This run uses the IHP SG13G2 PDK with a modified .lib file. The gates' delay, capacitance and power values were changed, so the results differ from those of the original IHP SG13G2. The other PDK files (.lef, .gds, wire RC) are unchanged.

**src/rtl/sprite_renderer.sv**
```systemverilog
`timescale 1ns/1ps
`default_nettype none
// ----------------------------------------------------------------------------
// sprite_renderer : scaled, mirrored, animated sprite lookup (ROM + palette)
// Rev 1.0
// ----------------------------------------------------------------------------
module sprite_renderer #(
   parameter  int SPR_W           = 32,
   parameter  int SPR_H           = 32,
   parameter  int FRAMES          = 4,
   parameter  int SCALE_SHIFT     = 0,
   parameter  int ADDR_W          = 12,
   parameter  int IDX_W           = 4,
   parameter  int TRANSPARENT_IDX = 0,
   parameter  int ANIM_DIV        = 8,
   localparam int FRM_W           = (FRAMES > 1) ? $clog2(FRAMES) : 1
) (
   input  logic              vga_clk,
   input  logic              Reset,
   input  logic [9:0]        DrawX,
   input  logic [9:0]        DrawY,
   input  logic              blank,
   input  logic              frame_tick,
   input  logic [9:0]        pos_x,
   input  logic [9:0]        pos_y,
   input  logic [FRM_W-1:0]  frame_sel,
   input  logic              anim_en,
   input  logic              mirror,
   output logic [ADDR_W-1:0] rom_address,
   input  logic [IDX_W-1:0]  rom_q,
   output logic [IDX_W-1:0]  pal_index,
   input  logic [3:0]        pal_red,
   input  logic [3:0]        pal_green,
   input  logic [3:0]        pal_blue,
   output logic [3:0]        red,
   output logic [3:0]        green,
   output logic [3:0]        blue,
   output logic              pix_on
);

   localparam int LXW   = $clog2(SPR_W);
   localparam int LYW   = $clog2(SPR_H);
   localparam int DIV_W = (ANIM_DIV > 1) ? $clog2(ANIM_DIV) : 1;
   localparam logic [10:0] C_SPAN_X = 11'(SPR_W << SCALE_SHIFT);
   localparam logic [10:0] C_SPAN_Y = 11'(SPR_H << SCALE_SHIFT);

   logic [9:0]        sx_q, sx_d, sy_q, sy_d;
   logic              mirror_q, mirror_d;
   logic [FRM_W-1:0]  frame_q, frame_d;
   logic [DIV_W-1:0]  div_q, div_d;
   logic [ADDR_W-1:0] rom_address_q, rom_address_d;
   logic              v0_q, v1_q;
   logic [3:0]        red_q, green_q, blue_q;
   logic              pix_on_q;

   // Shadow state seen by stage 0; only a frame tick may change it.
   always_comb begin
      sx_d     = sx_q;
      sy_d     = sy_q;
      mirror_d = mirror_q;
      frame_d  = frame_q;
      div_d    = div_q;
      if (frame_tick) begin
         sx_d     = pos_x;
         sy_d     = pos_y;
         mirror_d = mirror;
         if (!anim_en) begin
            frame_d = frame_sel;
         end else if (div_q == DIV_W'(ANIM_DIV - 1)) begin
            div_d   = '0;
            frame_d = (frame_q == FRM_W'(FRAMES - 1)) ? '0 : frame_q + FRM_W'(1);
         end else begin
            div_d = div_q + DIV_W'(1);
         end
      end
   end

   logic [10:0]       bx, by, sx, sy, dx, dy;
   logic              hit;
   logic [LXW-1:0]    lx_raw, lx;
   logic [LYW-1:0]    ly;
   logic [ADDR_W-1:0] addr;

   // 11-bit edge sums keep a sprite near the right/bottom border from wrapping.
   assign bx     = {1'b0, DrawX};
   assign by     = {1'b0, DrawY};
   assign sx     = {1'b0, sx_q};
   assign sy     = {1'b0, sy_q};
   assign dx     = bx - sx;
   assign dy     = by - sy;
   assign hit    = (bx >= sx) && (bx < sx + C_SPAN_X) &&
                   (by >= sy) && (by < sy + C_SPAN_Y);
   assign lx_raw = LXW'(dx >> SCALE_SHIFT);
   assign ly     = LYW'(dy >> SCALE_SHIFT);
   assign lx     = mirror_q ? (LXW'(SPR_W - 1) - lx_raw) : lx_raw;
   assign addr   = ADDR_W'(frame_q) * ADDR_W'(SPR_W * SPR_H)
                 + ADDR_W'(ly) * ADDR_W'(SPR_W) + ADDR_W'(lx);
   assign rom_address_d = hit ? addr : rom_address_q;

   always_ff @(posedge vga_clk or posedge Reset) begin
      if (Reset) begin
         sx_q          <= '0;
         sy_q          <= '0;
         mirror_q      <= 1'b0;
         frame_q       <= '0;
         div_q         <= '0;
         rom_address_q <= '0;
         v0_q          <= 1'b0;
         v1_q          <= 1'b0;
         red_q         <= '0;
         green_q       <= '0;
         blue_q        <= '0;
         pix_on_q      <= 1'b0;
      end else begin
         sx_q          <= sx_d;
         sy_q          <= sy_d;
         mirror_q      <= mirror_d;
         frame_q       <= frame_d;
         div_q         <= div_d;
         rom_address_q <= rom_address_d;
         v0_q          <= hit && blank;
         v1_q          <= v0_q;
         if (v1_q && (rom_q != IDX_W'(TRANSPARENT_IDX))) begin
            pix_on_q <= 1'b1;
            red_q    <= pal_red;
            green_q  <= pal_green;
            blue_q   <= pal_blue;
         end else begin
            pix_on_q <= 1'b0;
            red_q    <= '0;
            green_q  <= '0;
            blue_q   <= '0;
         end
      end
   end

   assign rom_address = rom_address_q;
   assign pal_index   = rom_q;
   assign red         = red_q;
   assign green       = green_q;
   assign blue        = blue_q;
   assign pix_on      = pix_on_q;

endmodule
`default_nettype wire

```
**config.mk**
```make
export PLATFORM = ihp-sg13g2
export DESIGN_NAME = sprite_renderer
export DESIGN_NICKNAME = d
export VERILOG_FILES = /design/src/rtl/sprite_renderer.sv
export SDC_FILE = /design/constraint.sdc
export NUM_CORES = 1
export LEC_CHECK = 0
export ABC_AREA = 1
export BUFFER_PORTS_ARGS = -buffer_cell sg13g2_buf_2
export CAP_MARGIN = 25
export CORE_ASPECT_RATIO = 2
export CORE_UTILIZATION = 53
export DETAILED_ROUTE_END_ITERATION = 8
export GPL_TIMING_DRIVEN = 0
export LIB_FILES = /design/modified/sg13g2_stdcell_typ_1p20V_25C.lib
export PLACE_DENSITY = 0.85
export SLEW_MARGIN = 5
export SYNTH_ARGS = -nofsm -noshare
export SYNTH_HDL_FRONTEND = slang
export SYNTH_SLANG_ARGS = --single-unit
```
**constraint.sdc**
```tcl
create_clock -name vga_clk -period 1.81 [get_ports vga_clk]
set_input_delay 0.0905 -clock vga_clk [delete_from_list [all_inputs] [get_ports vga_clk]]
set_output_delay 0.0905 -clock vga_clk [all_outputs]
set_load 0.03 [all_outputs]
```
**ihp-sg13g2_excerpts/config.mk**
```make
# Some lines of ihp-sg13g2/config.mk
# The design's config.mk overrides what is set with ?=.
export DONT_USE_CELLS += \
sg13g2_lgcp_1 \
sg13g2_sighold \
sg13g2_slgcp_1 \
sg13g2_dfrbp_2
export IO_PLACER_V ?= Metal2
export IO_PLACER_H ?= Metal3
export MIN_ROUTING_LAYER    ?= Metal2
export MAX_ROUTING_LAYER    ?= Metal5
```
**ihp-sg13g2_excerpts/tech.lef**
```lef
# Some lines of ihp-sg13g2/lef/sg13g2_tech.lef
LAYER Metal1
  TYPE ROUTING ;
  DIRECTION HORIZONTAL ;
  PITCH 0.42 ;
  WIDTH 0.16 ;
END Metal1
LAYER Metal2
  TYPE ROUTING ;
  DIRECTION VERTICAL ;
  PITCH 0.48 ;
  WIDTH 0.20 ;
END Metal2
LAYER Metal3
  TYPE ROUTING ;
  DIRECTION HORIZONTAL ;
  PITCH 0.42 ;
  WIDTH 0.20 ;
END Metal3
LAYER Metal4
  TYPE ROUTING ;
  DIRECTION VERTICAL ;
  PITCH 0.48 ;
  WIDTH 0.20 ;
END Metal4
LAYER Metal5
  TYPE ROUTING ;
  DIRECTION HORIZONTAL ;
  PITCH 0.42 ;
  WIDTH 0.20 ;
END Metal5
# Some lines of ihp-sg13g2/lef/sg13g2_stdcell.lef
SITE CoreSite
  CLASS CORE ;
  SIZE 0.48 BY 3.78 ;
END CoreSite
```
**ihp-sg13g2_excerpts/setRC.tcl**
```tcl
# Some lines of ihp-sg13g2/setRC.tcl
# Resistance in kohm and capacitance in pF, per um of wire. Final timing uses extracted values instead.
set_layer_rc -layer Metal2 -resistance 2.53519E-03 -capacitance 1.69121E-04
set_layer_rc -layer Metal3 -resistance 1.54329E-03 -capacitance 1.82832E-04
set_layer_rc -layer Metal4 -resistance 6.31424E-04 -capacitance 1.66454E-04
set_layer_rc -layer Metal5 -resistance 6.84051E-04 -capacitance 8.57431E-05
set_wire_rc -signal -resistance 2.07259E-03 -capacitance 1.73072E-04
set_wire_rc -clock -resistance 2.48603E-03 -capacitance 1.44812E-04
```
**ihp-sg13g2_excerpts/modified/cells.lib**
```liberty
/* modified .lib: these are not the original PDK's values */
/* An excerpt, not the whole library; the values are the modified ones that the flow read. Cells:
   for some kinds of gate, the type with the most total area after synthesis (run 1). Some cells of
   the worst setup path after layout (run 1) are included. Some of that path's arcs have their delay
   table, with only the index points near the path's slews and loads. Of an arc's conditions, only
   those that set its delay on the path are kept. Further tables are examples, with their first few
   index points only. Everything else is left out. */
/* /design/modified/sg13g2_stdcell_typ_1p20V_25C.lib (modified) */
library (sg13g2_stdcell_typ_1p20V_25C) {
  delay_model : table_lookup;
  capacitive_load_unit (1,pf);
  leakage_power_unit : "1pW";
  time_unit : "1ns";
  voltage_unit : "1V";
  input_threshold_pct_fall : 50;
  input_threshold_pct_rise : 50;
  nom_voltage : 1.2;
  output_threshold_pct_fall : 50;
  output_threshold_pct_rise : 50;
  slew_lower_threshold_pct_fall : 20;
  slew_lower_threshold_pct_rise : 20;
  slew_upper_threshold_pct_fall : 80;
  slew_upper_threshold_pct_rise : 80;
  power_lut_template (POWER_7x7ds1) {
    variable_1 : input_transition_time;
    variable_2 : total_output_net_capacitance;
  }
  lu_table_template (TIMING_DELAY_7x7ds1) {
    variable_1 : input_net_transition;
    variable_2 : total_output_net_capacitance;
  }
  power_lut_template (passive_POWER_7x1ds1) {
    variable_1 : input_transition_time;
  }
  cell (sg13g2_a22oi_1) {
    area : 10.8486;
    cell_leakage_power : 129.144;
    pin (Y) {
      direction : "output";
      function : "!((A1*A2)+(B1*B2))";
      timing () {
        related_pin : "A1";
        timing_sense : negative_unate;
        timing_type : combinational;
        cell_rise (TIMING_DELAY_7x7ds1) {
          index_1 ("0.0186, 0.0966");
          index_2 ("0.001, 0.0234, 0.039");
          values ( \
            "0.0632681, 0.217093, 0.322617", \
            "0.0959728, 0.256062, 0.362021" \
          );
        }
      }
    }
    pin (A1) {
      direction : "input";
      capacitance : 0.00297947;
    }
    pin (A2) {
      direction : "input";
      capacitance : 0.00297186;
    }
    pin (B1) {
      direction : "input";
      capacitance : 0.00291636;
    }
    pin (B2) {
      direction : "input";
      capacitance : 0.00289477;
    }
  }
  cell (sg13g2_buf_1) {
    area : 7.2576;
    cell_leakage_power : 82.7377;
    pin (X) {
      direction : "output";
      function : "A";
    }
    pin (A) {
      direction : "input";
      capacitance : 0.00181071;
    }
  }
  cell (sg13g2_buf_2) {
    area : 9.072;
    pin (X) {
      direction : "output";
      function : "A";
      timing () {
        related_pin : "A";
        timing_sense : positive_unate;
        timing_type : combinational;
        cell_rise (TIMING_DELAY_7x7ds1) {
          index_1 ("0.0186, 0.0966");
          index_2 ("0.001, 0.0468");
          values ( \
            "0.0588717, 0.132512", \
            "0.0981838, 0.172959" \
          );
        }
      }
    }
    pin (A) {
      direction : "input";
      capacitance : 0.00209541;
    }
  }
  cell (sg13g2_dfrbpq_1) {
    area : 48.9888;
    cell_leakage_power : 699.407;
    pin (Q) {
      direction : "output";
      function : "IQ";
      timing () {
        related_pin : "CLK";
        timing_sense : non_unate;
        timing_type : rising_edge;
        cell_fall (TIMING_DELAY_7x7ds1) {
          index_1 ("0.0186, 0.0966");
          index_2 ("0.001, 0.0234, 0.039");
          values ( \
            "0.138857, 0.188206, 0.219358", \
            "0.172705, 0.222168, 0.253443" \
          );
        }
      }
    }
    pin (CLK) {
      direction : "input";
      capacitance : 0.00282507;
      internal_power () {
        rise_power (passive_POWER_7x1ds1) {
          index_1 ("0.0186, 0.0966");
          values ( \
            "0.0119305, 0.0115133" \
          );
        }
      }
    }
    pin (D) {
      direction : "input";
      capacitance : 0.00144801;
    }
    pin (RESET_B) {
      direction : "input";
      capacitance : 0.00518839;
    }
    ff (IQ,IQN) {
      clear : "RESET_B'";
      clocked_on : "CLK";
      next_state : "D";
    }
  }
  cell (sg13g2_inv_1) {
    area : 5.4432;
    cell_leakage_power : 85.0543;
    pin (Y) {
      direction : "output";
      function : "!(A)";
      timing () {
        related_pin : "A";
        timing_sense : negative_unate;
        timing_type : combinational;
        cell_rise (TIMING_DELAY_7x7ds1) {
          index_1 ("0.0186, 0.0966");
          index_2 ("0.001, 0.0234");
          values ( \
            "0.0207703, 0.0857459", \
            "0.0402317, 0.128653" \
          );
        }
      }
    }
    pin (A) {
      direction : "input";
      capacitance : 0.00200722;
    }
  }
  cell (sg13g2_mux2_1) {
    area : 18.144;
    cell_leakage_power : 295.607;
    pin (X) {
      direction : "output";
      function : "(!S*A0)+(S*A1)";
      timing () {
        related_pin : "A0";
        timing_sense : positive_unate;
        timing_type : combinational;
        cell_rise (TIMING_DELAY_7x7ds1) {
          index_1 ("0.0186, 0.0966, 0.174");
          index_2 ("0.001, 0.0234");
          values ( \
            "0.0863164, 0.163473", \
            "0.125117, 0.202637", \
            "0.151521, 0.230016" \
          );
        }
      }
    }
    pin (A0) {
      direction : "input";
      capacitance : 0.00244688;
    }
    pin (A1) {
      direction : "input";
      capacitance : 0.00253846;
    }
    pin (S) {
      direction : "input";
      capacitance : 0.00444427;
    }
  }
  cell (sg13g2_nand2_1) {
    area : 7.2576;
    cell_leakage_power : 77.9958;
    pin (Y) {
      direction : "output";
      function : "!(A*B)";
      timing () {
        related_pin : "A";
        timing_sense : negative_unate;
        timing_type : combinational;
        cell_fall (TIMING_DELAY_7x7ds1) {
          index_1 ("0.0186, 0.0966");
          index_2 ("0.001, 0.0234");
          values ( \
            "0.0304508, 0.125383", \
            "0.0534605, 0.167255" \
          );
        }
      }
      internal_power () {
        related_pin : "B";
        rise_power (POWER_7x7ds1) {
          index_1 ("0.0186, 0.0966");
          index_2 ("0.001, 0.0234");
          values ( \
            "0.00174552, 0.00187754", \
            "0.00160901, 0.00175573" \
          );
        }
      }
    }
    pin (A) {
      direction : "input";
      capacitance : 0.00300137;
    }
    pin (B) {
      direction : "input";
      capacitance : 0.00309724;
    }
  }
  cell (sg13g2_nand2_2) {
    area : 10.8864;
    pin (Y) {
      direction : "output";
      function : "!(A*B)";
      timing () {
        related_pin : "A";
        timing_sense : negative_unate;
        timing_type : combinational;
        cell_rise (TIMING_DELAY_7x7ds1) {
          index_1 ("0.0186, 0.0966, 0.174");
          index_2 ("0.001, 0.0468, 0.078");
          values ( \
            "0.0206492, 0.08756, 0.131367", \
            "0.0393616, 0.130646, 0.175972", \
            "0.048403, 0.164593, 0.215285" \
          );
        }
      }
    }
    pin (A) {
      direction : "input";
      capacitance : 0.00581528;
    }
    pin (B) {
      direction : "input";
      capacitance : 0.00594166;
    }
  }
  cell (sg13g2_nor2_1) {
    area : 7.2576;
    cell_leakage_power : 127.702;
    pin (Y) {
      direction : "output";
      function : "!(A+B)";
    }
    pin (A) {
      direction : "input";
      capacitance : 0.0031319;
    }
    pin (B) {
      direction : "input";
      capacitance : 0.00300663;
    }
  }
  cell (sg13g2_nor2_2) {
    area : 10.8864;
    pin (Y) {
      direction : "output";
      function : "!(A+B)";
      timing () {
        related_pin : "A";
        timing_sense : negative_unate;
        timing_type : combinational;
        cell_rise (TIMING_DELAY_7x7ds1) {
          index_1 ("0.0186, 0.0966");
          index_2 ("0.0234, 0.039, 0.0648");
          values ( \
            "0.117885, 0.168232, 0.251128", \
            "0.151957, 0.203187, 0.286552" \
          );
        }
      }
    }
    pin (A) {
      direction : "input";
      capacitance : 0.00597742;
    }
    pin (B) {
      direction : "input";
      capacitance : 0.00577245;
    }
  }
  cell (sg13g2_o21ai_1) {
    area : 9.072;
    cell_leakage_power : 130.439;
    pin (Y) {
      direction : "output";
      function : "!((A1+A2)*B1)";
      timing () {
        related_pin : "A1";
        timing_sense : negative_unate;
        timing_type : combinational;
        cell_rise (TIMING_DELAY_7x7ds1) {
          index_1 ("0.0186, 0.0966");
          index_2 ("0.001, 0.0234");
          values ( \
            "0.070852, 0.237045", \
            "0.101069, 0.271394" \
          );
        }
      }
    }
    pin (A1) {
      direction : "input";
      capacitance : 0.00296696;
    }
    pin (A2) {
      direction : "input";
      capacitance : 0.00293973;
    }
    pin (B1) {
      direction : "input";
      capacitance : 0.00282447;
    }
  }
  cell (sg13g2_or2_1) {
    area : 9.072;
    cell_leakage_power : 151.661;
    pin (X) {
      direction : "output";
      function : "(A+B)";
      timing () {
        related_pin : "A";
        timing_sense : positive_unate;
        timing_type : combinational;
        cell_rise (TIMING_DELAY_7x7ds1) {
          index_1 ("0.0186, 0.0966, 0.174");
          index_2 ("0.001, 0.0234");
          values ( \
            "0.0535484, 0.116224", \
            "0.0888539, 0.152027", \
            "0.111622, 0.175621" \
          );
        }
      }
    }
    pin (A) {
      direction : "input";
      capacitance : 0.00234531;
    }
    pin (B) {
      direction : "input";
      capacitance : 0.00218226;
    }
  }
  cell (sg13g2_xnor2_1) {
    area : 14.5152;
    cell_leakage_power : 222.034;
    pin (Y) {
      direction : "output";
      function : "!(A^B)";
      timing () {
        related_pin : "A";
        timing_sense : positive_unate;
        timing_type : combinational;
        when : "B";
        cell_fall (TIMING_DELAY_7x7ds1) {
          index_1 ("0.0186, 0.0966, 0.174");
          index_2 ("0.001, 0.0234");
          values ( \
            "0.0626498, 0.147796", \
            "0.0939259, 0.179251", \
            "0.114553, 0.200299" \
          );
        }
      }
      internal_power () {
        related_pin : "B";
        rise_power (POWER_7x7ds1) {
          index_1 ("0.0186, 0.0966, 0.174");
          index_2 ("0.001, 0.0234, 0.039");
          values ( \
            "0.0111365, 0.0110902, 0.0108376", \
            "0.0106645, 0.0108852, 0.0108315", \
            "0.0106723, 0.0109047, 0.0108277" \
          );
        }
      }
    }
    pin (A) {
      direction : "input";
      capacitance : 0.00455365;
    }
    pin (B) {
      direction : "input";
      capacitance : 0.00412153;
    }
  }
}
```
The following results are with the modified .lib, not the original.
==> Cells and area after synthesis (run 1), for the excerpt's cell types <==
{ "synth_cells_by_type": {"columns": ["lib_cell", "n", "area_um2"], "rows": [
  ["dfrbpq_1", 53, 2596.4],
  ["nand2_1", 99, 718.5],
  ["xnor2_1", 24, 348.4],
  ["inv_1", 55, 299.4],
  ["o21ai_1", 32, 290.3],
  ["nand2_2", 14, 152.4],
  ["nor2_1", 18, 130.6],
  ["buf_1", 11, 79.8],
  ["mux2_1", 4, 72.6],
  ["a22oi_1", 4, 43.4],
  ["nor2_2", 1, 10.9],
  ["buf_2", 1, 9.1],
  ["or2_1", 1, 9.1],
  ["types not in the excerpt (14)", 41, 433.6],
  ["total", 358, 5194.5]
]} }

==> Cell delays on the worst setup path of the routed design (run 1) <==
Extracted parasitics: loads include the wires, and delays are computed at the effective capacitance, not at the whole load.
{ "layout_launch": {"path_kind": "flip-flop to flip-flop", "launch_clk_at_ns": 0.2419} }
{ "layout_arcs": {"columns": ["lib_cell", "pins", "edges", "input_wire_delay_ns", "input_transition_ns", "output_load_pF", "cell_delay_ns"], "rows": [
  ["dfrbpq_1", "CLK to Q", "rise to fall", 0.0000, 0.0594, 0.0105, 0.1774],
  ["xnor2_1", "A to Y", "fall to fall", 0.0000, 0.0366, 0.0110, 0.1080],
  ["nand2_2", "A to Y", "fall to rise", 0.0001, 0.0726, 0.0072, 0.0450],
  ["nand2_2", "A to Y", "rise to fall", 0.0000, 0.0351, 0.0140, 0.0626],
  ["nand2_2", "A to Y", "fall to rise", 0.0002, 0.0546, 0.0066, 0.0388],
  ["nand2_2", "A to Y", "rise to fall", 0.0000, 0.0375, 0.0123, 0.0595],
  ["nand2_2", "A to Y", "fall to rise", 0.0001, 0.0503, 0.0078, 0.0397],
  ["nand3_1", "A to Y", "rise to fall", 0.0001, 0.0398, 0.0077, 0.0934],
  ["nand2_1", "A to Y", "fall to rise", 0.0001, 0.0875, 0.0038, 0.0523],
  ["nand2_1", "A to Y", "rise to fall", 0.0000, 0.0396, 0.0047, 0.0533],
  ["nand2_1", "A to Y", "fall to rise", 0.0000, 0.0450, 0.0036, 0.0387],
  ["nand2_1", "A to Y", "rise to fall", 0.0000, 0.0323, 0.0034, 0.0449],
  ["nand2_1", "A to Y", "fall to rise", 0.0000, 0.0388, 0.0041, 0.0381],
  ["nand2_1", "A to Y", "rise to fall", 0.0000, 0.0390, 0.0065, 0.0610],
  ["nor2_2", "A to Y", "fall to rise", 0.0000, 0.0617, 0.0298, 0.1569],
  ["buf_4", "A to X", "rise to rise", 0.0004, 0.1522, 0.0162, 0.1539],
  ["buf_2", "A to X", "rise to rise", 0.0002, 0.0406, 0.0355, 0.1254],
  ["nand3_1", "A to Y", "rise to fall", 0.0002, 0.0854, 0.0042, 0.0876],
  ["nand2_1", "B to Y", "fall to rise", 0.0000, 0.0692, 0.0020, 0.0469]
]} }
{ "layout_capture": {"arrival_ns": 1.7269, "required_time_ns": 1.9430, "slack_ns": 0.2160} }

The following results are with the modified .lib, not the original.
==> results of run 1 <==
-- per-layer routing --
layer   GRT usage, %  part of all wire (%)
Metal2          24.2                    60
Metal3          10.8                    36
Metal4             0                   3.6
Metal5             0                     0
-- worst reg2reg max path, stage by stage (launching register included) --
cell      delay (ns)
dfrbpq_1        0.18
xnor2_1         0.11
nand2_2         0.05
nand2_2         0.06
nand2_2         0.04
nand2_2         0.06
nand2_2         0.04
nand3_1         0.09
nand2_1         0.05
nand2_1         0.05
nand2_1         0.04
nand2_1         0.04
nand2_1         0.04
nand2_1         0.06
nor2_2          0.16
buf_4           0.15
buf_2           0.13
nand3_1         0.09
nand2_1         0.05
-- sequential cells by signal, summed over array words and instances, names as in the netlist --
signal,cells
div_q,3
green,4
sy_q,10
v1_q,1
frame_q,2
blue,4
mirror_q,1
rom_address,12
pix_on,1
v0_q,1
sx_q,10
red,4
-- area by class of cell --
type	instances	area (um2)
Sequential cell	53	2600
Fill cell	452	2800
Buffer	14	127
Multi-Input combinational cell	235	2160
Clock buffer	12	174
Timing Repair Buffer	129	1300
Inverter	56	307
-- synthesized netlist by cell type, drive strengths merged --
cell	count
nor4	2
inv	56
nand3	16
or2	1
a22oi	4
nor2	19
xnor2	24
nor2b	3
nand2b	6
o21ai	32
a21o	1
xor2	4
a21oi	3
mux2	4
dfrbpq	53
nand2	113
nor3	2
a221oi	1
buf	14
-- power groups by stage --
stage / Sequential, uW / Combinational (uW) / Clock (uW)
finish: 2100 / 792 / 579
CTS: 2110 / 781 / 593
floorplan: 2240 / 352 / 0
detailed placement: 2130 / 755 / 0
global route: 2120 / 866 / 638
global placement: 2120 / 718 / 0
-- logic make-up (layout without fill, tap and decap cells) --
| group | after synthesis | in the layout | synth area share (%) |
|---|---|---|---|
| and+or+nand+nor | 162 | 162 | 25.0 |
| buffers and inverters | 70 | 211 | 8.35 |
| DFF | 53 | 53 | 50.0 |
| AOI/OAI and AO/OA | 41 | 41 | 7.47 |
| xor gates and xnor gates | 28 | 28 | 7.82 |
| muxes | 4 | 4 | 1.40 |
-- metrics by stage --
step                util [%]  instance area, um2
detailed placement      64.9                6140
finish                  70.4                6670
CTS                     68.9                6530
global placement        63.6                6020
floorplan                  -                5190
global route            70.4                6670
-- worst paths after layout --
| path | cells after the start | from | endpoint |
|---|---|---|---|
| max | 18 | sx_q[1]$_DFFE_PP0P_ | rom_address[3]$_DFFE_PP0P_ |
| min | 3 | pos_y[1] | sy_q[1]$_DFFE_PP0P_ |
| max reg2reg | 18 | sx_q[1]$_DFFE_PP0P_ | rom_address[3]$_DFFE_PP0P_ |
| min reg2reg | 0 | v0_q$_DFF_PP0_ | v1_q$_DFF_PP0_ |
| max in group asynchronous | 5 | Reset | blue[1]$_DFF_PP0_ |
| min in group asynchronous | 3 | Reset | rom_address[8]$_DFFE_PP0P_ |
-- timing repair --
action / 4_1_cts / 5_1_grt
resized for setup: 0 / 4
endpoints found under the setup margin: 0 / 9
hold endpoints to repair: 13 / 8
hold buffers: 13 / 8
==> summary.txt, run 1 <==
Synth
  • Synth warn: 1
  • Mapped Cells: 358
  • Avg Cell Area, Syn: roughly 15 um2
  • Area contributors post-synth: dfrbpq_1, nand2_1, xnor2_1, inv_1, o21ai_1
  • Post-synthesis sequential area ratio: 50.0%
  • Top-area cell type share of the netlist area: around 50%
  • Syn nets: ~420
  • Synth Register Bits: 53
  • Synth cell types: 27
  • Synthesized cell area: 0.00519 mm2
  • Cell taking the most area after synthesis: dfrbpq_1

Placement
  • Inst Count DP: ~470
  • PortBufs: slightly above 90
  • Dpl ws: between 0.09 and 0.1 ns
  • Gpl congestion: roughly 0.50
  • DP HPWL: approximately 8600 um

Detailed routing
  • Initial DRC count: 104
  • Metal2 Routed Length: ~6500 um
  • Post-DRT Antenna Nets: 0
  • Vias per inst: between 5 and 6
  • Drc violations: 0
  • Routed wire length: roughly 11000 um
  • DR WL Metal3: between 3000 and 4000 um
  • WL per Instance: between 20 and 25 um
  • DR pass1 iterations: 4
  • Via count: approximately 2600
  • Metal4 wire length: 388 um

Power
  • Internal power: around 2700 uW
  • Psw: 743 uW
  • Highest ir drop seen on vdd: 5250 uV
  • Clk pwr share: about 17%
  • Tot Pwr: ~3500 uW
  • Combinational share of power: 22.8%
  • Leakage power: 0.206 uW
  • Sw Share: about a fifth
  • Reg power frac: between 60% and 70%
  • Power Density: between 500 and 600 mW/mm2

Critical path
  • R2R Setup Slk: 0.22 ns
  • Worst-path cell chain: xnor2_1 -> nand2_2 -> nand2_2 -> nand2_2 -> nand2_2 -> nand2_2 -> nand3_1 -> nand2_1 -> nand2_1 -> nand2_1 -> nand2_1 -> nand2_1 -> nand2_1 -> nor2_2 -> buf_4 -> buf_2 -> nand3_1 -> nand2_1
  • Critical path data arrival time: approximately 1.7 ns
  • Required time of the critical path: around 1.9 ns
  • Critical Path Source Type: register
  • Critical Path Most Common Cell: nand2_1
  • Max incr delay on CP: 0.18 ns
  • Crit path buffers/inverters: 2
  • Worst path slowest cell: dfrbpq_1
  • Crit path kind: register to register
  • CP Max Fanout: 8
  • Crit-path leading delay family: simple AND/OR/NAND/NOR gates
  • Crit end category: register

Timing
  • Unrepaired setup endpoints after global routing: false
  • Fin. Hold Viols: 0
  • Final setup violation count: 0
  • TNS Setup: 0 ns
  • Setup Skew: between 0.009 and 0.01 ns
  • Fmax: roughly 0.63 GHz
  • Worst Tran Pin Value: around 0.27 ns
  • Max-fanout violation count: 0
  • Period utilization: 88.1%
  • Fin worst setup slack: 0.216 ns
  • Minimum clock period: about 1.6 ns
  • Worst hold slack: between 0.015 and 0.02 ns
  • Slew HR: 89.1%
  • Final Max Slew Viols: 0

GRT
  • Total grt overflow: 0
  • Largest net degree at the start of global routing: 9
  • First-pass GRT wire length: between 15000 and 20000 um
  • Initial antenna violation count: 0
  • Vias in the first global route: 2462
  • GRT Util Overall: under 10%

Die
  • Initial core utilization: ~55%
  • Total die area: about 0.018 mm2
  • # Taps: 0
  • DIE WIDTH: 105 um
  • Die height: 175 um
  • Ports: 93
  • Site Rows: 36
  • Area of the core: around 0.0095 mm2

Cells and area
  • Most common cell after layout, fill and taps aside: nand2_1
  • Most frequent cells in the layout: nand2_1, buf_2, inv_1
  • Diode count: 0
  • Share of cells above drive strength 1: roughly 25%
  • Syn-to-layout area delta: 28.4%
  • Layout Cells excl Fill: 499
  • Nets: around 560

Clock tree
  • Clk buf depth: 2
  • TritonCTS clock tree: done
  • CTS clk-pin slew, worst paths: 0.06 ns
  • CTS Buf Count: 9
  • H-tree levels: 3
  • CTS Root Cell: buf_4
  • Clock insertion delay at the later pin of the skew report: between 0.2 and 0.25 ns
  • Post-CTS Setup Repair Bufs: 0
  • Clock sinks: 53

Status
  • Status: completed

Hold path
  • Hold WC Path Type: primary input to register

Run
  • Max_cap viols: 0
Note: power is estimated with default switching activity, not from simulation.
==> inputs of run 2 (changes only) <==
--- a/config.mk
+++ b/config.mk
@@ -14,6 +14,7 @@
 export GPL_TIMING_DRIVEN = 0
 export LIB_FILES = /design/modified/sg13g2_stdcell_typ_1p20V_25C.lib
 export PLACE_DENSITY = 0.85
+export REMOVE_ABC_BUFFERS = 1
 export SLEW_MARGIN = 5
 export SYNTH_ARGS = -nofsm -noshare
 export SYNTH_HDL_FRONTEND = slang
The following results are with the modified .lib, not the original.
==> run 2 against run 1 <==
  * First-iteration DRC count up 34%
  * Non-clock buffer count down 3
  * Sequential share of layout area up 0.11 points
  * Wire length down 2.2%
  * Setup slack better by 0.016 ns
  * Global-route usage down 0.14 points
  * Power down 0.18%
  * Clock skew down 0.0032 ns
==> summary.txt, run 2 (synthesis results as in run 1) <==
Power
  • Clk pwr share: 16.7% (about the same)
  • Highest ir drop seen on vdd: 5100 uV (-2.8%)
  • Reg power frac: 60.8% (+0.3 points)
  • Tot Pwr: 3470 uW (-0.18%)
  • Combinational share of power: 22.5% (-0.3 points)
  • Power Density: 522 mW/mm2 (about the same)
  • Sw Share: 21.4% (about the same)
  • Leakage power: 0.206 uW (about the same)
  • Psw: 742 uW (-0.14%)
  • Internal power: 2730 uW (-0.19%)

Clock tree
  • H-tree levels: 3 (unchanged)
  • Clk buf depth: 2 (unchanged)
  • CTS Buf Count: 9 (unchanged)
  • Clock insertion delay at the later pin of the skew report: 0.25 ns (about the same)
  • TritonCTS clock tree: done
  • Clock sinks: 53 (unchanged)
  • Post-CTS Setup Repair Bufs: 0 (unchanged)
  • CTS Root Cell: buf_4
  • CTS clk-pin slew, worst paths: 0.05 ns (about the same)

Timing
  • Final setup violation count: 0 (unchanged)
  • Worst Tran Pin Value: 0.258 ns (-0.0152 ns)
  • Slew HR: 89.7% (+0.61 points)
  • TNS Setup: 0 ns (unchanged)
  • Fin. Hold Viols: 0 (unchanged)
  • Unrepaired setup endpoints after global routing: false
  • Fmax: 0.634 GHz (+1.0%)
  • Final Max Slew Viols: 0 (unchanged)
  • Max-fanout violation count: 0 (unchanged)
  • Period utilization: 87.2% (-0.91 points)
  • Setup Skew: 0.00644 ns (-0.00321 ns)
  • Minimum clock period: 1.58 ns (-0.0165 ns)

Detailed routing
  • DR WL Metal3: 3870 um (-0.95%)
  • DR pass1 iterations: 4 (unchanged)
  • Metal4 wire length: 378 um (-2.6%)
  • Vias per inst: 5.11 (-1.7%)
  • Routed wire length: 10600 um (-2.2%)
  • Post-DRT Antenna Nets: 0 (unchanged)
  • Metal2 Routed Length: 6320 um (-2.9%)
  • WL per Instance: 21.3 um (-1.6%)
  • Via count: 2536 (-2.3%)
  • Drc violations: 0 (unchanged)
  • Initial DRC count: 139 (+34%)

Placement
  • Inst Count DP: 460 (-1.3%)
  • DP HPWL: 8250 um (-4.1%)
  • PortBufs: 92 (+1.1%)
  • Post-DP Area: 0.00608 mm2 (-1.1%)
  • Gpl congestion: 0.496 (-0.14%)

GRT
  • First-pass GRT wire length: 16200 um (-2.4%)
  • Largest net degree at the start of global routing: 9 (unchanged)
  • Vias in the first global route: 2445 (-0.69%)
  • Total grt overflow: 0 (unchanged)
  • Initial antenna violation count: 0 (unchanged)
  • GRT Util Overall: 8.25% (-0.14 points)

Critical path
  • R2R depth: 20 (+2)
  • Crit end category: register
  • CP Max Fanout: 8 (unchanged)
  • Critical Path Source Type: register
  • Required time of the critical path: 1.96 ns (+0.02 ns)
  • Crit path kind: register to register
  • Critical path data arrival time: 1.72 ns (about the same)

Cells and area
  • Most common cell after layout, fill and taps aside: nand2_1
  • Syn-to-layout area delta: 28.1%
  • Fin area: 0.00665 mm2 (-0.27%)
  • Diode count: 0 (unchanged)
  • Share of cells above drive strength 1: 25.2% (-0.25 points)
  • Most frequent cells in the layout: nand2_1, buf_2, inv_1
  • Largest register FFs: 12 (unchanged)
  • Layout Cells excl Fill: 496 (-0.60%)
  • Nets: 559 (-0.53%)

Die
  • Ports: 93 (unchanged)
  • Total die area: 0.0184 mm2 (unchanged)
  • DIE WIDTH: 105 um (unchanged)
  • Site Rows: 36 (unchanged)
  • Area of the core: 0.00947 mm2 (unchanged)
  • Die height: 175 um (unchanged)
  • # Taps: 0 (unchanged)
  • Initial core utilization: 54.8% (unchanged)

Hold path
  • Hold WC Path Type: primary input to register
  • Hold depth: 3 (unchanged)

Run
  • Max_cap viols: 0 (unchanged)

Status
  • Status: completed
==> run 2: metrics by stage <==
step / utilization [%] / setup WS, ns / hold slack [ns]
2_1_floorplan: - / 0.332 / 0.165
3_3_place_gp: 62.3 / 0.0548 / 0.167
3_5_place_dp: 64.2 / 0.0579 / 0.172
4_1_cts: 68.9 / 0.0352 / 0.000175
5_1_grt: 70.2 / 0.0455 / 0.000929
6_report: 70.2 / 0.233 / 0.0135
==> run 2: final cells by class <==
cell class                      count  area (um2)
Inverter                           56         307
Clock buffer                       12         174
Multi-Input combinational cell    235        2160
Sequential cell                    53        2600
Fill cell                         461        2820
Timing Repair Buffer              140        1410
==> run 2: final timing paths <==
kind	end	startpoint	slack, ns
max	rom_address[6]$_DFFE_PP0P_	sx_q[1]$_DFFE_PP0P_	0.23
min	sx_q[5]$_DFFE_PP0P_	pos_x[5]	0.01
max reg2reg	rom_address[6]$_DFFE_PP0P_	sx_q[1]$_DFFE_PP0P_	0.23
min reg2reg	v1_q$_DFF_PP0_	v0_q$_DFF_PP0_	0.18
max in group asynchronous	sx_q[0]$_DFFE_PP0P_	Reset	1.00
min in group asynchronous	red[3]$_DFF_PP0_	Reset	0.23
==> run 2: routing by layer <==
metal,GRT usage [%],vias up,share of wire [%]
Metal5,0,-,0
Metal2,23.6,1052,60
Metal1,-,1417,-
Metal3,10.8,67,37
Metal4,0,0,3.6
==> run 2: critical path, stage by stage (launching register included) <==
cell and delay (ns):
dfrbpq_1 0.18, xnor2_1 0.11, nand2_2 0.06, nand2_2 0.05
nand2_2 0.05, nand2_2 0.05, nand2_2 0.05, nand3_1 0.06
nand2_1 0.05, nand2_1 0.04, nand2_1 0.05, nand2_1 0.06
nand2_1 0.05, nand2_1 0.04, inv_1 0.04, nor2_2 0.06
buf_1 0.18, nand2_2 0.08, buf_4 0.13, nand2_1 0.05
nand2_1 0.04
==> run 2: repair_timing <==
action / in CTS / in global routing
gates resized for setup: 0 / 4
setup endpoints to repair: 0 / 12
hold buffers: 17 / 7
hold endpoints to repair: 17 / 7
==> run 2: power groups by stage <==
stage	Clock [uW]	Sequential [uW]	Combinational, uW
after floorplan	0	2240	323
after global placement	0	2130	700
after detailed placement	0	2130	738
after CTS	593	2110	771
after global routing	639	2130	855
final	578	2110	782
==> inputs of run 3 (changes only) <==
--- a/config.mk
+++ b/config.mk
@@ -9,12 +9,12 @@
 export BUFFER_PORTS_ARGS = -buffer_cell sg13g2_buf_2
 export CAP_MARGIN = 25
 export CORE_ASPECT_RATIO = 2
+export CORE_MARGIN = 20
 export CORE_UTILIZATION = 53
 export DETAILED_ROUTE_END_ITERATION = 8
 export GPL_TIMING_DRIVEN = 0
 export LIB_FILES = /design/modified/sg13g2_stdcell_typ_1p20V_25C.lib
 export PLACE_DENSITY = 0.85
-export REMOVE_ABC_BUFFERS = 1
 export SLEW_MARGIN = 5
 export SYNTH_ARGS = -nofsm -noshare
 export SYNTH_HDL_FRONTEND = slang
The following results are with the modified .lib, not the original.
==> run 3 against run 2 <==
  * Fmax is 2.3% lower
  * Critical path depth is 1 lower
  * Via count is 5.3% higher
  * Clock power is 2% higher
  * Core utilization is 0.44 points higher
  * Clock-buffer cell count stayed put
  * Wire length is 8.5% higher
  * Setup slack worse by 0.037 ns
  * First-iteration DRC count is 5.8% higher
==> summary.txt, run 3 (synthesis results as in run 1) <==
Cells and area
  • Syn-to-layout area delta: 28.9%
  • Nets: 564 (+0.89%)
  • Most common cell after layout, fill and taps aside: nand2_1
  • Layout Cells excl Fill: 501 (+1.0%)
  • Share of cells above drive strength 1: 25.3% (+0.15 points)
  • Largest register FFs: 12 (unchanged)
  • Most frequent cells in the layout: nand2_1, buf_2, inv_1
  • Diode count: 0 (unchanged)

Placement
  • Gpl congestion: 0.545 (+10%)
  • DP HPWL: 8900 um (+7.9%)
  • PortBufs: 91 (-1.1%)
  • Inst Count DP: 466 (+1.3%)

Critical path
  • Critical path origin: sx_q[1]$_DFFE_PP0P_
  • Reg2reg start: sx_q[1]$_DFFE_PP0P_
  • Required time of the critical path: 1.94 ns (-0.02 ns)
  • R2R depth: 19 (-5.0%)
  • Crit path buffers/inverters: 2 (-1)
  • Critical Path Source Type: register
  • Max incr delay on CP: 0.18 ns (about the same)
  • Crit end category: register
  • Crit path kind: register to register
  • Crit-path leading delay family: simple AND/OR/NAND/NOR gates
  • R2R Setup Slk: 0.20 ns (-0.04 ns)
  • Worst-path cell chain: xnor2_1 -> nand2_2 -> nand2_2 -> nand2_2 -> nand2_2 -> nand2_2 -> nand3_1 -> nand2_1 -> nand2_1 -> nand2_1 -> nand2_1 -> nand2_1 -> nand2_1 -> nor2_2 -> nand2_2 -> buf_8 -> buf_4 -> nand2_1 -> nand2_1
  • Critical path data arrival time: 1.75 ns (+0.03 ns)
  • Capturing point of the worst reg2reg path: rom_address[6]$_DFFE_PP0P_
  • CP Max Fanout: 8 (unchanged)
  • Critical Path Most Common Cell: nand2_1
  • Worst path slowest cell: dfrbpq_1

Detailed routing
  • Drc violations: 0 (unchanged)
  • Routed wire length: 11500 um (+8.5%)
  • Post-DRT Antenna Nets: 0 (unchanged)
  • WL per Instance: 22.9 um (+7.4%)
  • DR WL Metal3: 4260 um (+10%)
  • Vias per inst: 5.33 (+4.2%)
  • DR pass1 iterations: 4 (unchanged)
  • Via count: 2670 (+5.3%)
  • Metal4 wire length: 368 um (-2.6%)
  • Metal2 Routed Length: 6840 um (+8.2%)
  • Initial DRC count: 147 (+5.8%)

Die
  • Site Rows: 36 (unchanged)
  • Die height: 180 um (+2.9%)
  • Ports: 93 (unchanged)
  • Total die area: 0.0198 mm2 (+7.8%)
  • # Taps: 0 (unchanged)
  • Area of the core: 0.00947 mm2 (unchanged)
  • Initial core utilization: 54.8% (unchanged)
  • DIE WIDTH: 110 um (+4.8%)

Hold path
  • Endpoint, Worst Hold: sx_q[5]$_DFFE_PP0P_
  • Hold WC Path Type: primary input to register
  • Hold depth: 3 (unchanged)
  • Worst hold start: pos_x[5]

Clock tree
  • Clock sinks: 53 (unchanged)
  • CTS Root Cell: buf_4
  • CTS clk-pin slew, worst paths: 0.05 ns (about the same)
  • Clock insertion delay at the later pin of the skew report: 0.24 ns (about the same)
  • H-tree levels: 3 (unchanged)
  • TritonCTS clock tree: done
  • Clk buf depth: 2 (unchanged)
  • CTS Buf Count: 9 (unchanged)

Timing
  • Fin. Hold Viols: 0 (unchanged)
  • Unrepaired setup endpoints after global routing: false
  • Max-fanout violation count: 0 (unchanged)
  • Setup Skew: 0.00832 ns (+0.00187 ns)
  • Minimum clock period: 1.61 ns (+0.0369 ns)
  • Slew HR: 89.7% (about the same)
  • Final Max Slew Viols: 0 (unchanged)
  • Final setup violation count: 0 (unchanged)
  • Fmax: 0.619 GHz (-2.3%)
  • TNS Setup: 0 ns (unchanged)
  • Period utilization: 89.2% (+2.0 points)
  • Worst Tran Pin Value: 0.259 ns (+0.000825 ns)

Power
  • Internal power: 2740 uW (+0.37%)
  • Psw: 755 uW (+1.8%)
  • Leakage power: 0.203 uW (-1.5%)
  • Power Density: 522 mW/mm2 (about the same)
  • Reg power frac: 60.2% (-0.6 points)
  • Combinational share of power: 23.0% (+0.5 points)
  • Sw Share: 21.6% (+0.24 points)
  • Clk pwr share: 16.9% (+0.2 points)
  • Highest ir drop seen on vdd: 6540 uV (+28%)

GRT
  • Vias in the first global route: 2524 (+3.2%)
  • Initial antenna violation count: 0 (unchanged)
  • First-pass GRT wire length: 17100 um (+5.8%)
  • GRT Util Overall: 8.06% (-0.19 points)
  • Total grt overflow: 0 (unchanged)
  • Largest net degree at the start of global routing: 9 (unchanged)

Run
  • Max_cap viols: 0 (unchanged)

Status
  • Status: completed
run 3: timing repair:
| action | 4_1_cts | 5_1_grt |
|---|---|---|
| hold buffers | 12 | 9 |
| gates resized for setup | 0 | 5 |
| setup buffers | 0 | 2 |
| setup endpoints to repair | 0 | 9 |
| hold endpoints to repair | 12 | 9 |
run 3: per-stage QoR:
| step | util, % | cell area, um2 | total power (uW) | worst slack (ns) | hold WS, ns |
|---|---|---|---|---|---|
| final | 70.7 | 6700 | 3490 | 0.196 | 0.0177 |
| after global placement | 63.6 | 6020 | 2840 | 0.206 | 0.168 |
| after CTS | 68.8 | 6510 | 3480 | 0.0522 | 0.0000105 |
| after detailed placement | 64.9 | 6140 | 2880 | 0.0548 | 0.172 |
| after floorplan | - | 5190 | 2590 | 0.526 | 0.165 |
| after global routing | 70.7 | 6700 | 3640 | 0.00671 | 0.00254 |
run 3: worst min-delay path: stages:
cell     delay [ns]
buf_2          0.06
nand2_1        0.03
o21ai_1        0.04
run 3: power groups by stage:
stage / sequential (uW) / combinational [uW] / clock (uW)
floorplan: 2240 / 352 / 0
global placement: 2120 / 722 / 0
detailed placement: 2130 / 758 / 0
CTS: 2100 / 782 / 597
global route: 2120 / 874 / 646
finish: 2100 / 803 / 589
run 3: area by class of cell:
cell class | count | area, um2
flip-flops and latches | 53 | 2600
plain buffers | 14 | 136
fillers | 470 | 2780
inverters | 56 | 307
multi-input cells | 235 | 2160
clock buffers | 12 | 174
repair buffers | 131 | 1320
run 3: metal layers:
| metal | up-vias | track usage [%] | share of wire (%) |
|---|---|---|---|
| Metal1 | 1428 | - | - |
| Metal2 | 1171 | 23.4 | 60 |
| Metal3 | 71 | 10.5 | 37 |
| Metal4 | 0 | 0 | 3.2 |
| Metal5 | - | 0 | 0 |
run 3: worst max path at each step:
stage                                 end  slack (ns)  depth (start not counted)
2_1_floorplan  rom_address[6]$_DFFE_PP0P_        0.53                         18
3_3_place_gp               v1_q$_DFF_PP0_        0.21                          2
3_5_place_dp   rom_address[6]$_DFFE_PP0P_        0.05                         20
4_1_cts        rom_address[6]$_DFFE_PP0P_        0.05                         19
5_1_grt        rom_address[6]$_DFFE_PP0P_       0.007                         18
6_report       rom_address[6]$_DFFE_PP0P_        0.20                         19
